--- src/rtl/multicycle_ctrl.sv ---
// Main control FSM for the multi-cycle MIPS datapath: sequences fetch/decode/execute/memory/write-back,
// drives datapath mux selects and enables, counts retired instructions and flags unsupported opcodes.
module multicycle_ctrl #(
    parameter int CNT_W = 32
) (
    input  logic             clk,
    input  logic             rst_n,
    input  logic [5:0]       op,
    input  logic [5:0]       func,
    input  logic             zero,
    input  logic             mem_ready,
    output logic             mem_req,
    output logic             mem_we,
    output logic             iord,
    output logic             ir_write,
    output logic             pc_write,
    output logic [1:0]       pc_source,
    output logic             alu_src_a,
    output logic [1:0]       alu_src_b,
    output logic             ext_op,
    output logic [3:0]       alu_op,
    output logic             reg_write,
    output logic [1:0]       reg_dst,
    output logic [1:0]       mem_to_reg,
    output logic             illegal,
    output logic [CNT_W-1:0] retired,
    output logic [3:0]       dbg_state
);

    typedef enum logic [3:0] {
        S_FETCH   = 4'd0,
        S_DECODE  = 4'd1,
        S_MEMADDR = 4'd2,
        S_MEMRD   = 4'd3,
        S_MEMWB   = 4'd4,
        S_MEMWR   = 4'd5,
        S_RTEXE   = 4'd6,
        S_RTWB    = 4'd7,
        S_IMMEXE  = 4'd8,
        S_IMMWB   = 4'd9,
        S_BRANCH  = 4'd10,
        S_JUMP    = 4'd11,
        S_ILLEGAL = 4'd12
    } state_t;

    localparam logic [5:0] OP_R     = 6'b000000;
    localparam logic [5:0] OP_J     = 6'b000010;
    localparam logic [5:0] OP_JAL   = 6'b000011;
    localparam logic [5:0] OP_BEQ   = 6'b000100;
    localparam logic [5:0] OP_BNE   = 6'b000101;
    localparam logic [5:0] OP_ADDIU = 6'b001001;
    localparam logic [5:0] OP_SLTI  = 6'b001010;
    localparam logic [5:0] OP_SLTIU = 6'b001011;
    localparam logic [5:0] OP_ANDI  = 6'b001100;
    localparam logic [5:0] OP_ORI   = 6'b001101;
    localparam logic [5:0] OP_XORI  = 6'b001110;
    localparam logic [5:0] OP_LUI   = 6'b001111;
    localparam logic [5:0] OP_LW    = 6'b100011;
    localparam logic [5:0] OP_SW    = 6'b101011;

    state_t     state, state_next;
    logic       func_ok;
    logic       retire;
    logic [3:0] imm_aop;
    logic       imm_ext;

    always_comb begin
        case (func)
            6'b100000, 6'b100001, 6'b100010, 6'b100011,
            6'b100100, 6'b100101, 6'b100110, 6'b100111,
            6'b101010, 6'b101011,
            6'b000000, 6'b000010, 6'b000011,
            6'b000100, 6'b000110, 6'b000111: func_ok = 1'b1;
            default:                         func_ok = 1'b0;
        endcase
    end

    // Logical immediates and lui zero-extend; everything else sign-extends.
    always_comb begin
        imm_aop = 4'b0000;
        imm_ext = 1'b1;
        case (op)
            OP_ADDIU: imm_aop = 4'b0010;
            OP_ANDI:  begin imm_aop = 4'b0011; imm_ext = 1'b0; end
            OP_LUI:   begin imm_aop = 4'b0100; imm_ext = 1'b0; end
            OP_ORI:   begin imm_aop = 4'b0101; imm_ext = 1'b0; end
            OP_SLTI:  imm_aop = 4'b0110;
            OP_SLTIU: imm_aop = 4'b0111;
            OP_XORI:  begin imm_aop = 4'b1000; imm_ext = 1'b0; end
            default:  imm_aop = 4'b0000;
        endcase
    end

    always_comb begin
        state_next = state;
        mem_req    = 1'b0;
        mem_we     = 1'b0;
        iord       = 1'b0;
        ir_write   = 1'b0;
        pc_write   = 1'b0;
        pc_source  = 2'b00;
        alu_src_a  = 1'b0;
        alu_src_b  = 2'b00;
        ext_op     = 1'b0;
        alu_op     = 4'b0000;
        reg_write  = 1'b0;
        reg_dst    = 2'b00;
        mem_to_reg = 2'b00;
        retire     = 1'b0;
        case (state)
            S_FETCH: begin
                mem_req   = 1'b1;
                alu_src_b = 2'b01;
                ir_write  = mem_ready;
                pc_write  = mem_ready;
                if (mem_ready) state_next = S_DECODE;
            end
            S_DECODE: begin
                alu_src_b = 2'b11;
                ext_op    = 1'b1;
                case (op)
                    OP_LW, OP_SW:   state_next = S_MEMADDR;
                    OP_R:           state_next = func_ok ? S_RTEXE : S_ILLEGAL;
                    OP_BEQ, OP_BNE: state_next = S_BRANCH;
                    OP_J, OP_JAL:   state_next = S_JUMP;
                    OP_ADDIU, OP_SLTI, OP_SLTIU, OP_ANDI,
                    OP_ORI, OP_XORI, OP_LUI: state_next = S_IMMEXE;
                    default:        state_next = S_ILLEGAL;
                endcase
            end
            S_MEMADDR: begin
                alu_src_a  = 1'b1;
                alu_src_b  = 2'b10;
                ext_op     = 1'b1;
                state_next = (op == OP_LW) ? S_MEMRD : S_MEMWR;
            end
            S_MEMRD: begin
                mem_req = 1'b1;
                iord    = 1'b1;
                if (mem_ready) state_next = S_MEMWB;
            end
            S_MEMWB: begin
                reg_write  = 1'b1;
                mem_to_reg = 2'b01;
                retire     = 1'b1;
                state_next = S_FETCH;
            end
            S_MEMWR: begin
                mem_req = 1'b1;
                mem_we  = 1'b1;
                iord    = 1'b1;
                if (mem_ready) begin
                    retire     = 1'b1;
                    state_next = S_FETCH;
                end
            end
            S_RTEXE: begin
                alu_src_a  = 1'b1;
                alu_op     = 4'b1100;
                state_next = S_RTWB;
            end
            S_RTWB: begin
                reg_write  = 1'b1;
                reg_dst    = 2'b01;
                retire     = 1'b1;
                state_next = S_FETCH;
            end
            S_IMMEXE: begin
                alu_src_a  = 1'b1;
                alu_src_b  = 2'b10;
                ext_op     = imm_ext;
                alu_op     = imm_aop;
                state_next = S_IMMWB;
            end
            S_IMMWB: begin
                reg_write  = 1'b1;
                retire     = 1'b1;
                state_next = S_FETCH;
            end
            S_BRANCH: begin
                alu_src_a  = 1'b1;
                alu_op     = 4'b0001;
                pc_source  = 2'b01;
                pc_write   = (op == OP_BNE) ? ~zero : zero;
                retire     = 1'b1;
                state_next = S_FETCH;
            end
            S_JUMP: begin
                pc_write  = 1'b1;
                pc_source = 2'b10;
                if (op == OP_JAL) begin
                    reg_write  = 1'b1;
                    reg_dst    = 2'b10;
                    mem_to_reg = 2'b10;
                end
                retire     = 1'b1;
                state_next = S_FETCH;
            end
            S_ILLEGAL: state_next = S_ILLEGAL;
            default:   state_next = S_FETCH;
        endcase
    end

    always_ff @(posedge clk or negedge rst_n) begin
        if (!rst_n) begin
            state   <= S_FETCH;
            illegal <= 1'b0;
            retired <= '0;
        end else begin
            state <= state_next;
            if (state_next == S_ILLEGAL) illegal <= 1'b1;
            if (retire) retired <= retired + CNT_W'(1);
        end
    end

    assign dbg_state = state;

endmodule
--- config.mk ---
export PLATFORM = asap7
export DESIGN_NAME = multicycle_ctrl
export DESIGN_NICKNAME = d
export VERILOG_FILES = /design/src/rtl/multicycle_ctrl.sv
export SDC_FILE = /design/constraint.sdc
export NUM_CORES = 1
export LEC_CHECK = 0
export BUFFER_PORTS_ARGS = -buffer_cell BUFx2_ASAP7_75t_R
export CAP_MARGIN = 40
export CORE_MARGIN = 1.2
export CORE_UTILIZATION = 42
export CORNER = TC
export DETAILED_ROUTE_END_ITERATION = 10
export PLACE_DENSITY = 0.66
export RECOVER_POWER = 50
export SYNTH_ARGS = -nofsm -noshare
export SYNTH_HDL_FRONTEND = slang
export SYNTH_SLANG_ARGS = --single-unit
export TNS_END_PERCENT = 1
--- constraint.sdc ---
# times in ps, capacitances in fF
create_clock -name clk -period 370 [get_ports clk]
set_input_delay 111 -clock clk [delete_from_list [all_inputs] [get_ports clk]]
set_output_delay 111 -clock clk [all_outputs]
set_load 3 [all_outputs]
# ---- Yosys cells after proc, flatten, opt, wreduce, memory -nomap -nowiden
# Memories as Yosys holds them, arrays and structs flattened.
# Cells that the tools add are included.
dict set report word_totals {
  romBits 64
  elab_cells 73
  out_inout_bits 57
  memories 1
  reg_bits 37
  input_bits 16
}
# name words word_bits read_ports rd_clocked_by_memory_dff write_ports line_no
set memory_table {}
lappend memory_table {{(name not given)} 64 1 1 0 0 68} ;# case (func)
dict set report op_classes {
  add_sub_neg 1
  bitwise_logic 1
  mux 27
  reduce_logical 14
  eq_ne 26
}
# operator n
set op_table {}
lappend op_table {{$eq A6 B4 Y1 const B} 7}
lappend op_table {{$add A32 B1 Y32 const B} 1}
lappend op_table {{$pmux W4 S8} 1}
lappend op_table {{$pmux W4 S7} 1}
lappend op_table {{$eq A4 B4 Y1 const B} 6}
lappend op_table {{$pmux W4 S5} 1}
lappend op_table {{$eq A4 B3 Y1 const B} 4}
lappend op_table {{$mux W4} 4}
lappend op_table {{$eq A6 B2 Y1 const B} 2}
lappend op_table {{$eq A6 B3 Y1 const B} 2}
lappend op_table {{$eq A6 B6 Y1 const B} 2}
lappend op_table {{$pmux W2 S2} 3}
lappend op_table {{$pmux W4 S3} 1}
lappend op_table {{$reduce_or A2 Y1} 6}
lappend op_table {{$mux W1} 9}
lappend op_table {{$eq A4 B2 Y1 const B} 2}
lappend op_table {{$reduce_or A4 Y1} 2}
lappend op_table {{$reduce_or A7 Y1} 1}
lappend op_table {{$logic_not A6 Y1} 1}
lappend op_table {{$pmux W1 S2} 3}
lappend op_table {{$pmux W2 S3} 1}
lappend op_table {{$reduce_or A3 Y1} 2}
lappend op_table {{$reduce_or A5 Y1} 1}
lappend op_table {{$eq A4 B1 Y1 const B} 1}
lappend op_table {{5 further kinds} 5}

# ---- Logic depth before layout (Yosys ltp)
# Gate-level depths: netlist of run 1.
dict set report logic_depth {
  ltp_word 5
  ltp_mapped 7
  mapped_depth_nobuf 5
}

# ---- Least setup slack after synthesis of run 1
# Ideal clock, no wire load.
dict set report synth_timing {
  kind {register to output}
  startpoint {register state[0], in the netlist dbg_state[0]}
  endpoint {output reg_dst[1]}
  slack_ps 14.4
  path_buffers 2
  arrival_time_ps 244.6
  path_stages_with_launch 6
  required_ps 259.0
  cell_sequence {DFFASRHQNx1 -> BUFx2 -> NOR2x1 -> AND3x1 -> AND3x1 -> BUFx2}
}
dict set report synth_between {
  elab_chain_len 2
  elab_cells_between_ends 3
  classes_between {2 x eq/ne; 1 x mux}
}
# element line_no
set synth_rtl {}
lappend synth_rtl {{start: declaration} 61} ;# state_t state, state_next;
lappend synth_rtl {{start signal: assignment} 210} ;# state <= state_next;
lappend synth_rtl {{$eq A4 B4 Y1 / $eq A4 B3 Y1 (equally long branches)} 110} ;# case (state)
lappend synth_rtl {{$pmux W2 S2 *} 110}
lappend synth_rtl {{end: declaration} 23} ;# output logic [1:0] reg_dst,
# Every way passes the cells marked *; elsewhere a longest branch is shown, timed or not.

# ---- Worst setup path in the final report of run 1
dict set report layout_timing {
  startpoint {input op[4]}
  endpoint {output pc_write}
}
dict set report layout_between {
  elab_chain_len 3
}
# element line_no
set layout_rtl {}
lappend layout_rtl {{start: declaration} 8} ;# input logic [5:0] op,
lappend layout_rtl {{$eq A6 B3 Y1} 184} ;# pc_write = (op == OP_BNE) ? ~zero : zero;
lappend layout_rtl {{$mux W1} 184}
lappend layout_rtl {{$pmux W1 S3} 110}
lappend layout_rtl {{end: declaration} 16} ;# output logic pc_write,
# Every way passes these cells.

==> impl_metrics.json, run 1 <==
{
  "cts_buffers": 5,
  "post_dp_cell_area_um2": 46.1,
  "power.total_mw": 0.170,
  "vias": 2963,
  "min_path_cells": 1,
  "core_um2": 85.8,
  "fin_crit_ps": 381,
  "start_util_pct": 43.3,
  "drive_above_1_share_pct": 38.9,
  "syn_inst": 273,
  "outcome": "finished with violations",
  "gp_congestion": 0.525,
  "grt_max_degree": 38,
  "finalCritPeriodShare_pct": 103,
  "drt_iter0_drc": 149,
  "path_buf_inv": 2,
  "multi_input_area_um2": 20.0,
  "cp_max_fo": 5,
  "wire_per_inst_um": 1.70,
  "nets": 416,
  "drv_slew": 0,
  "drc_errors": 0,
  "grt_usage_pct": 6.96,
  "antenna_cells": 0,
  "grt_overflow": 0,
  "cts_buffer_depth": 2,
  "path_depth": 6,
  "p_leak_nw": 48.5,
  "fmax_mhz": 2620,
  "std_cell_rows": 34,
  "syn_area_per_cell_um2": 0.136,
  "fin_area_um2": 48.1,
  "synth.top_cells.by_count": "INVx1 (48), DFFASRHQNx1 (37), AND3x1 (21), XNOR2x2 (18), AO21x1 (17)",
  "wl_um": 796,
  "power_density_mw_per_mm2": 3540,
  "crit_path_start_kind": "primary input",
  "critPathSlowestCell": "AND5x1",
  "cts.sinks": 37,
  "h-tree-depth": 2,
  "synth-seq-cells": 37,
  "syn_area_um2": 37.1,
  "hold_class": "register to register",
  "power_frac_comb_pct": 9.1,
  "cp_top_family": "simple AND/OR/NAND/NOR gates",
  "grt_pass1_vias": 2816,
  "dp_hpwl_um": 606,
  "io_pins": 73,
  "io_buffers": 72,
  "synth.distinct_cells": 34,
  "die_area_um2": 139,
  "hold_viol": 0,
  "synth_top_area_cell": "DFFASRHQNx1",
  "grt_pass1_wl_mm": 1.27,
  "async_flop_share_pct": 100,
  "fin_ws_ps": -11.3,
  "die_width_um": 11.8,
  "path_clk_slew_ps": 32,
  "area_growth_pct": 29.6,
  "clockPowerShare_pct": 34.4,
  "regArea_um2": 14.0,
  "relSlewSlack_pct": 48.1,
  "power_switching_mw": 0.0466,
  "synth_ff_type": "DFFASRHQNx1",
  "fillers": 497,
  "whs_ps": 57.5,
  "postCtsHoldBufs": 0,
  "crit_path_cell_trace": "BUFx2 > NOR2x2 > AND5x1 > XOR2x2 > AO221x1 > BUFx3",
  "seqPwrFrac_pct": 56.5,
  "first_pass_iters": 4,
  "rsz0062_at_grt": "yes",
  "synth.most_common_cell": "INVx1",
  "ys_seq_area_share_pct": 37.8,
  "clkLatencyLatePin_ps": 52,
  "cp.required_ps": 259,
  "power.internal_mw": 0.124,
  "synth_area_leaders": "DFFASRHQNx1 (38%), XNOR2x2 (7.8%), XNOR2x1 (6.1%)",
  "rr_worst_depth": 7,
  "worstPathArrival_ps": 270,
  "clockRootBuffer": "BUFx2",
  "cts_tree": "done",
  "setup_violations": 8,
  "fin_worst_skew_ps": 4.47,
  "worst_slew_pin_slew_ps": 166,
  "max_stage_delay_ps": 45,
  "p_sw_share_pct": 27.4,
  "synth_top_area_share_pct": 37.8,
  "vias_per_cell": 6.32,
  "die_y_um": 11.8,
  "yosysWarnings": 1,
  "ir_drop_mv": 1.53,
  "endpoint_kind": "primary output",
  "tns_ps": -36.8,
  "violations": "negative setup slack",
  "drv_cap": 0,
  "ant_nets": 0,
  "crit_type": "primary input to primary output"
}
[layout by cell type, fill, tap and decap left out, types with 2 or more instances in the layout]
| cell type | synthesis | layout |
|---|---|---|
| INVx1 | 48 | 48 |
| NAND2x1 | 3 | 3 |
| BUFx3 | 1 | 22 |
| NOR2x2 | 0 | 3 |
| OA21x2 | 4 | 4 |
| OR4x1 | 16 | 16 |
| OR2x2 | 5 | 5 |
| NOR2x1 | 9 | 6 |
| XOR2x2 | 3 | 3 |
| TIEHIx1 | 1 | 37 |
| BUFx6f | 3 | 4 |
| XNOR2x2 | 18 | 18 |
| AOI21x1 | 2 | 2 |
| AND2x2 | 13 | 13 |
| INVx2 | 2 | 2 |
| BUFx2 | 7 | 76 |
| AND4x1 | 8 | 9 |
| AND3x1 | 21 | 19 |
| OR5x1 | 7 | 7 |
| AO21x1 | 17 | 17 |
| AO22x1 | 2 | 2 |
| OR3x1 | 6 | 6 |
| AND5x1 | 12 | 12 |
| XNOR2x1 | 13 | 13 |
| DFFASRHQNx1 | 37 | 37 |
| NOR3x1 | 5 | 5 |
| AO221x1 | 2 | 2 |
[worst reg2reg max path, stage delays in order, from the launching register on]
cell and delay, ps:
DFFASRHQNx1 74, BUFx2 28, BUFx2 19, XOR2x2 28
NAND2x1 17, AND4x1 72, AND5x1 60, XNOR2x2 28
[per-stage QoR]
stage               utilization (%)  setup slack [ps]  cells
floorplan                         -              14.4    309
global placement               53.7             -15.6    450
detailed placement             53.7             -17.8    450
CTS                            56.0             -11.8    468
global route                   56.1             -20.0    469
finish                         56.1             -11.3    469
[power groups by stage]
stage | clock network [mW] | logic, mW | registers [mW]
final | 0.0585 | 0.0154 | 0.0962
after global routing | 0.0641 | 0.0165 | 0.0961
after CTS | 0.0601 | 0.0154 | 0.0962
after detailed placement | 0 | 0.0152 | 0.0997
after global placement | 0 | 0.0150 | 0.0997
after floorplan | 0 | 0.00658 | 0.0997
[kinds of logic (layout without fill, tap and decap cells)]
logic type	count (synthesis)	in the layout	share of synthesized area [%]
AND/OR/NAND/NOR	108	108	29.3
buffers and inverters	62	154	8.99
flip-flops	37	37	37.8
XOR/XNOR	34	34	15.2
AO/OA/AOI/OAI	31	31	8.64
other	1	37	0.118
[layout make-up]
type	count	area share, %
inverter	51	4.79
multi-input combinational	173	41.6
tie	37	3.36
clock buffer	8	1.21
timing repair buffer	95	15.8
tap	68	4.12
sequential	37	29.2
[flip-flops by register name (all words and copies together) (netlist names)]
register and cells:
dbg_state 4, illegal 1, retired 32
[routing by layer]
metal	vias to the layer above	wire length, um	share of wire, %	track usage, %
M1	1135	-	-	-
M2	1595	293	37	15.1
M3	174	394	49	14.2
M4	59	60	7.5	1.91
M5	0	48	6.0	2.72
M6	0	0	0	0
M7	-	0	0	0
[path summary, 6_finish.rpt]
kind                         startpoint     endpoint  slack, ps
setup / recovery                  op[4]     pc_write        -11
hold / removal              retired[30]  retired[30]         57
setup reg to reg           dbg_state[1]  retired[19]         31
hold reg to reg             retired[30]  retired[30]         57
max in group asynchronous         rst_n  retired[29]        249
min in group asynchronous         rst_n   retired[9]         84
[repair_timing]
| item | CTS | global route |
|---|---|---|
| pin swaps | 4 | 3 |
| gates resized for setup | 14 | 6 |
| setup buffers | 10 | 1 |
| cloned | 0 | 1 |
| endpoints found under the setup margin | 15 | 12 |
| endpoints found under the hold margin | 0 | 0 |
Note: power is estimated with default switching activity, not from simulation.
==> run 2, diff against run 1 <==
BUFFER_PORTS_ARGS = not set   (was -buffer_cell BUFx2_ASAP7_75t_R)
DONT_BUFFER_PORTS = 1   (was not set)
PLACE_DENSITY = not set   (was 0.66)
==> run 2 against run 1 <==
Effect of this change: the flow still finishes with violations (negative setup slack); critical path depth down 1; core utilization is 6.3 points lower; sequential power barely moved; sequential share of layout area increased by 3.7 points; combinational power shrank 54%; die area stayed put; critical endpoint is now alu_op[1]; largest cell class unchanged; highest routed layer unchanged.
==> impl_metrics.json, run 2 (synthesis gave the netlist of run 1 again) <==
{
  "hold_class": "primary input to asynchronous set/reset pin",
  "path_clk_slew_ps": 33,
  "start_util_pct": 43.3,
  "crit_type": "register to primary output",
  "cp_top_family": "flip-flops",
  "grt_pass1_vias": 2537,
  "path_buf_inv": 2,
  "clockRootBuffer": "BUFx2",
  "crit_path_cell_trace": "INVx3 > AND2x4 > AND3x1 > BUFx3 > OA21x2",
  "setup.worst_path.start": "dbg_state[3]",
  "wire_per_inst_um": 1.91,
  "area_growth_pct": 14.9,
  "die_width_um": 11.8,
  "first_pass_iters": 4,
  "regMostFlops": "retired",
  "cts_buffers": 5,
  "whs_ps": 31.0,
  "final_cell_mix": "INVx1 (47), DFFASRHQNx1 (37), TIEHIx1 (37), AND3x1 (20), XNOR2x2 (18)",
  "ir_drop_mv": 1.50,
  "grt_pass1_wl_mm": 1.23,
  "vias_per_cell": 6.84,
  "nets": 342,
  "max_stage_delay_ps": 77,
  "drv_slew": 0,
  "crit_path_start_kind": "register",
  "grt_max_degree": 38,
  "core_um2": 85.8,
  "die_area_um2": 139,
  "r2r_start": "dbg_state[3]",
  "wl_um": 753,
  "fmax_mhz": 2690,
  "h-tree-depth": 2,
  "clkLatencyLatePin_ps": 52,
  "fin_worst_skew_ps": 5.02,
  "cp.required_ps": 259,
  "cts_tree": "done",
  "endpoint_kind": "primary output",
  "grt_overflow": 0,
  "gp_congestion": 0.534,
  "relSlewSlack_pct": 67.0,
  "finalCritPeriodShare_pct": 100,
  "io_pins": 73,
  "worst_slew_pin_slew_ps": 106,
  "largest_reg_flops": 32,
  "dp_hpwl_um": 575,
  "final_common_cell": "INVx1",
  "grt_usage_pct": 6.69,
  "io_buffers": 0,
  "critPathSlowestCell": "DFFASRHQNx1",
  "antenna_cells": 0,
  "fin_crit_ps": 371,
  "setup_violations": 2,
  "p_leak_nw": 40.1,
  "outcome": "finished with violations",
  "place_ws_ps": 17.1,
  "violations": "negative setup slack",
  "cts.sinks": 37,
  "worstPathArrival_ps": 260,
  "vias": 2701,
  "power_density_mw_per_mm2": 3770,
  "rsz0062_at_grt": "yes",
  "drv_cap": 0,
  "cp_max_fo": 8,
  "drt_iter0_drc": 74,
  "die_y_um": 11.8,
  "drc_errors": 0,
  "hold_viol": 0,
  "std_cell_rows": 34,
  "cts_buffer_depth": 2,
  "ant_nets": 0,
  "drive_above_1_share_pct": 26.3,
  "fin_ws_ps": -1.10
}
-- run 2: worst paths after layout --
| path | end | slack [ps] | cells after the start |
|---|---|---|---|
| worst max-delay path | alu_op[1] | -1 | 5 |
| max in group asynchronous | retired[9] | 310 | 0 |
| worst min-delay path | retired[19] | 31 | 0 |
| worst min register to register | retired[30] | 57 | 1 |
| worst max register to register | retired[13] | 13 | 8 |
| min in group clk | retired[30] | 57 | 1 |
-- run 2: area by class of cell --
type / instances / area, um2
tie cells: 37 / 1.62
clock buffers: 8 / 0.583
multi-input cells: 173 / 20.1
fillers: 477 / 43.1
well taps: 68 / 1.98
repair inverters: 1 / 0.0583
inverters: 51 / 2.33
flip-flops and latches: 37 / 14.0
repair buffers: 20 / 1.98
-- run 2: routing by layer --
metal | global-route usage [%] | wire length, um | vias up
M7 | 0 | 0 | -
M6 | 0 | 0 | 0
M5 | 1.85 | 42 | 0
M4 | 2.72 | 71 | 61
M3 | 13.2 | 359 | 183
M2 | 15.0 | 280 | 1472
M1 | - | - | 985
-- run 2: report_power, final --
part,internal (mW),leakage [nW],switching [mW]
logic,0.00208,32.2,0.00491
clock network,0.0217,0.546,0.0362
registers,0.0961,7.42,0
total,0.120,40.1,0.0411
-- run 2: per-stage QoR --
stage | util, % | instances | TNS, ps | total power, mW | instance area (um2)
after floorplan | - | 309 | 0 | 0.106 | 38.7
after global placement | 47.6 | 379 | 0 | 0.106 | 40.8
after detailed placement | 47.6 | 379 | 0 | 0.107 | 40.8
after CTS | 49.5 | 395 | -5.66 | 0.163 | 42.5
after global routing | 49.8 | 395 | -65.2 | 0.167 | 42.7
final | 49.8 | 395 | -1.33 | 0.161 | 42.7
-- run 2: repair_timing --
action,CTS,global route
endpoints found under the setup margin,12,11
setup buffers,7,0
hold buffers,0,0
gates resized for setup,11,5
pin swaps,2,2
cloned,1,0
==> run 3, diff against run 2 <==
GPL_TIMING_DRIVEN = 0   (was not set)
==> run 3 against run 2 <==
Effect of this change: the flow still finishes with violations (negative setup slack); combinational power about the same; highest routed layer unchanged; critical path type unchanged; via count is 1.5% lower; total power up 2.9%; hold slack got worse by 1.8 ps.
==> impl_metrics.json, run 3 (synthesis gave the netlist of run 1 again) <==
{
  "outcome": "finished with violations",
  "violations": "negative setup slack",
  "grt_pass1_wl_mm": 1.21,
  "vias": 2661,
  "fin_area_um2": 43.2,
  "grt_overflow": 0,
  "core_um2": 85.8,
  "die_area_um2": 139,
  "cp.required_ps": 259,
  "grt_usage_pct": 6.66,
  "routed.top_layer": "M5",
  "final_common_cell": "INVx1",
  "clkLatencyLatePin_ps": 53,
  "wl_m3_um": 352,
  "power_density_mw_per_mm2": 3840,
  "std_cell_rows": 34,
  "r2r_slack_ps": 49,
  "final_util_pct": 50.4,
  "wire_per_inst_um": 1.92,
  "r2r_end": "retired[27]",
  "hold_class": "primary input to asynchronous set/reset pin",
  "finalCritPeriodShare_pct": 100,
  "worstPathArrival_ps": 260,
  "dp_cells": 377,
  "endpoint_kind": "primary output",
  "setup_violations": 2,
  "die_width_um": 11.8,
  "cts_tree": "done",
  "fmax_mhz": 2700,
  "antenna_cells": 0,
  "start_util_pct": 43.3,
  "die_y_um": 11.8,
  "grt_pass1_vias": 2466,
  "fin_worst_skew_ps": 5.11,
  "wl_m2_um": 289,
  "area_growth_pct": 16.4,
  "cp_max_fo": 10,
  "p_leak_nw": 41.2,
  "drive_above_1_share_pct": 25.9,
  "h-tree-depth": 2,
  "wl_um": 751,
  "path_clk_slew_ps": 34,
  "cts_buffer_depth": 2,
  "ant_nets": 0,
  "fillers": 497,
  "hold_viol": 0,
  "dp_hpwl_um": 572,
  "ir_drop_mv": 1.51,
  "drv_slew": 0,
  "final_cell_mix": "INVx1 (47), DFFASRHQNx1 (37), TIEHIx1 (37), XNOR2x2 (18), OR4x1 (16)",
  "drt_iter0_drc": 49,
  "crit_path_start_kind": "register",
  "post_dp_cell_area_um2": 40.7,
  "gp_congestion": 0.538,
  "regMostFlops": "retired",
  "worst_slew_pin_slew_ps": 63.9,
  "cts_buffers": 5,
  "fin_ws_ps": -0.748,
  "rsz0062_at_grt": "yes",
  "fin_crit_ps": 371,
  "relSlewSlack_pct": 80.0,
  "wl_m4_um": 61,
  "final_cells": 392,
  "io_pins": 73,
  "largest_reg_flops": 32,
  "rr_worst_depth": 5,
  "clockRootBuffer": "BUFx2",
  "vias_per_cell": 6.79,
  "grt_max_degree": 38,
  "r2r_start": "retired[7]",
  "drv_cap": 0,
  "cts.sinks": 37,
  "tns_ps": -0.816,
  "crit_type": "register to primary output",
  "io_buffers": 0,
  "drc_errors": 0,
  "first_pass_iters": 3,
  "nets": 340
}
## run 3: cell types whose count changed in the layout (fill, tap and decap cells not counted), sizes merged
| cell | previous run | this run |
|---|---|---|
| INV | 52 | 51 |
| BUF | 28 | 26 |
## run 3: power breakdown
part | leakage (nW) | total [mW] | internal, mW | switching [mW]
registers | 7.42 | 0.0961 | 0.0961 | 0
clock network | 0.648 | 0.0626 | 0.0255 | 0.0371
logic | 33.2 | 0.00705 | 0.00208 | 0.00494
total | 41.2 | 0.166 | 0.124 | 0.0420
## run 3: what timing repair did
item / 4_1_cts / 5_1_grt
hold buffers: 0 / 0
setup endpoints to repair: 12 / 8
pin swaps: 8 / 1
setup buffers: 8 / 0
gates cloned: 0 / 0
gates resized for setup: 33 / 0
## run 3: stage by stage
step | worst slack [ps] | hold slack (ps) | power, mW
floorplan | 14.4 | 57.1 | 0.106
global placement | -1.13 | 58.7 | 0.106
detailed placement | -1.30 | 59.0 | 0.107
CTS | -2.23 | 28.1 | 0.167
global route | -9.63 | 24.7 | 0.171
finish | -0.748 | 29.2 | 0.166
## run 3: how the worst max path moves through the flow
stage	endpoint	slack (ps)	start
3_3_place_gp	reg_dst[1]	-1	dbg_state[0]
3_5_place_dp	reg_dst[1]	-1	dbg_state[0]
4_1_cts	reg_write	-2	dbg_state[2]
5_1_grt	alu_op[3]	-10	dbg_state[3]
6_report	mem_req	-0.7	dbg_state[2]
2_1_floorplan	reg_dst[1]	14	dbg_state[0]
## run 3: routing by layer
layer  vias to the layer above  global-route usage (%)
M7                           -                       0
M4                          60                    2.46
M6                           0                       0
M1                         979                       -
M3                         150                    13.0
M2                        1472                    15.1
M5                           0                    2.12
## run 3: final cells by class
class / count / area (um2) / share of cell area, %
well taps: 68 / 1.98 / 4.59
inverters: 51 / 2.39 / 5.53
flip-flops and latches: 37 / 14.0 / 32.5
clock buffers: 7 / 0.612 / 1.42
multi-input cells: 173 / 20.6 / 47.6
repair buffers: 8 / 0.700 / 1.62
plain buffers: 11 / 1.31 / 3.04
tie cells: 37 / 1.62 / 3.74
## run 3: critical path, stage by stage, from the launching register on
cell         delay (ps)
DFFASRHQNx1          75
BUFx3                36
AND2x2               30
OA21x2               32
AO21x1               34
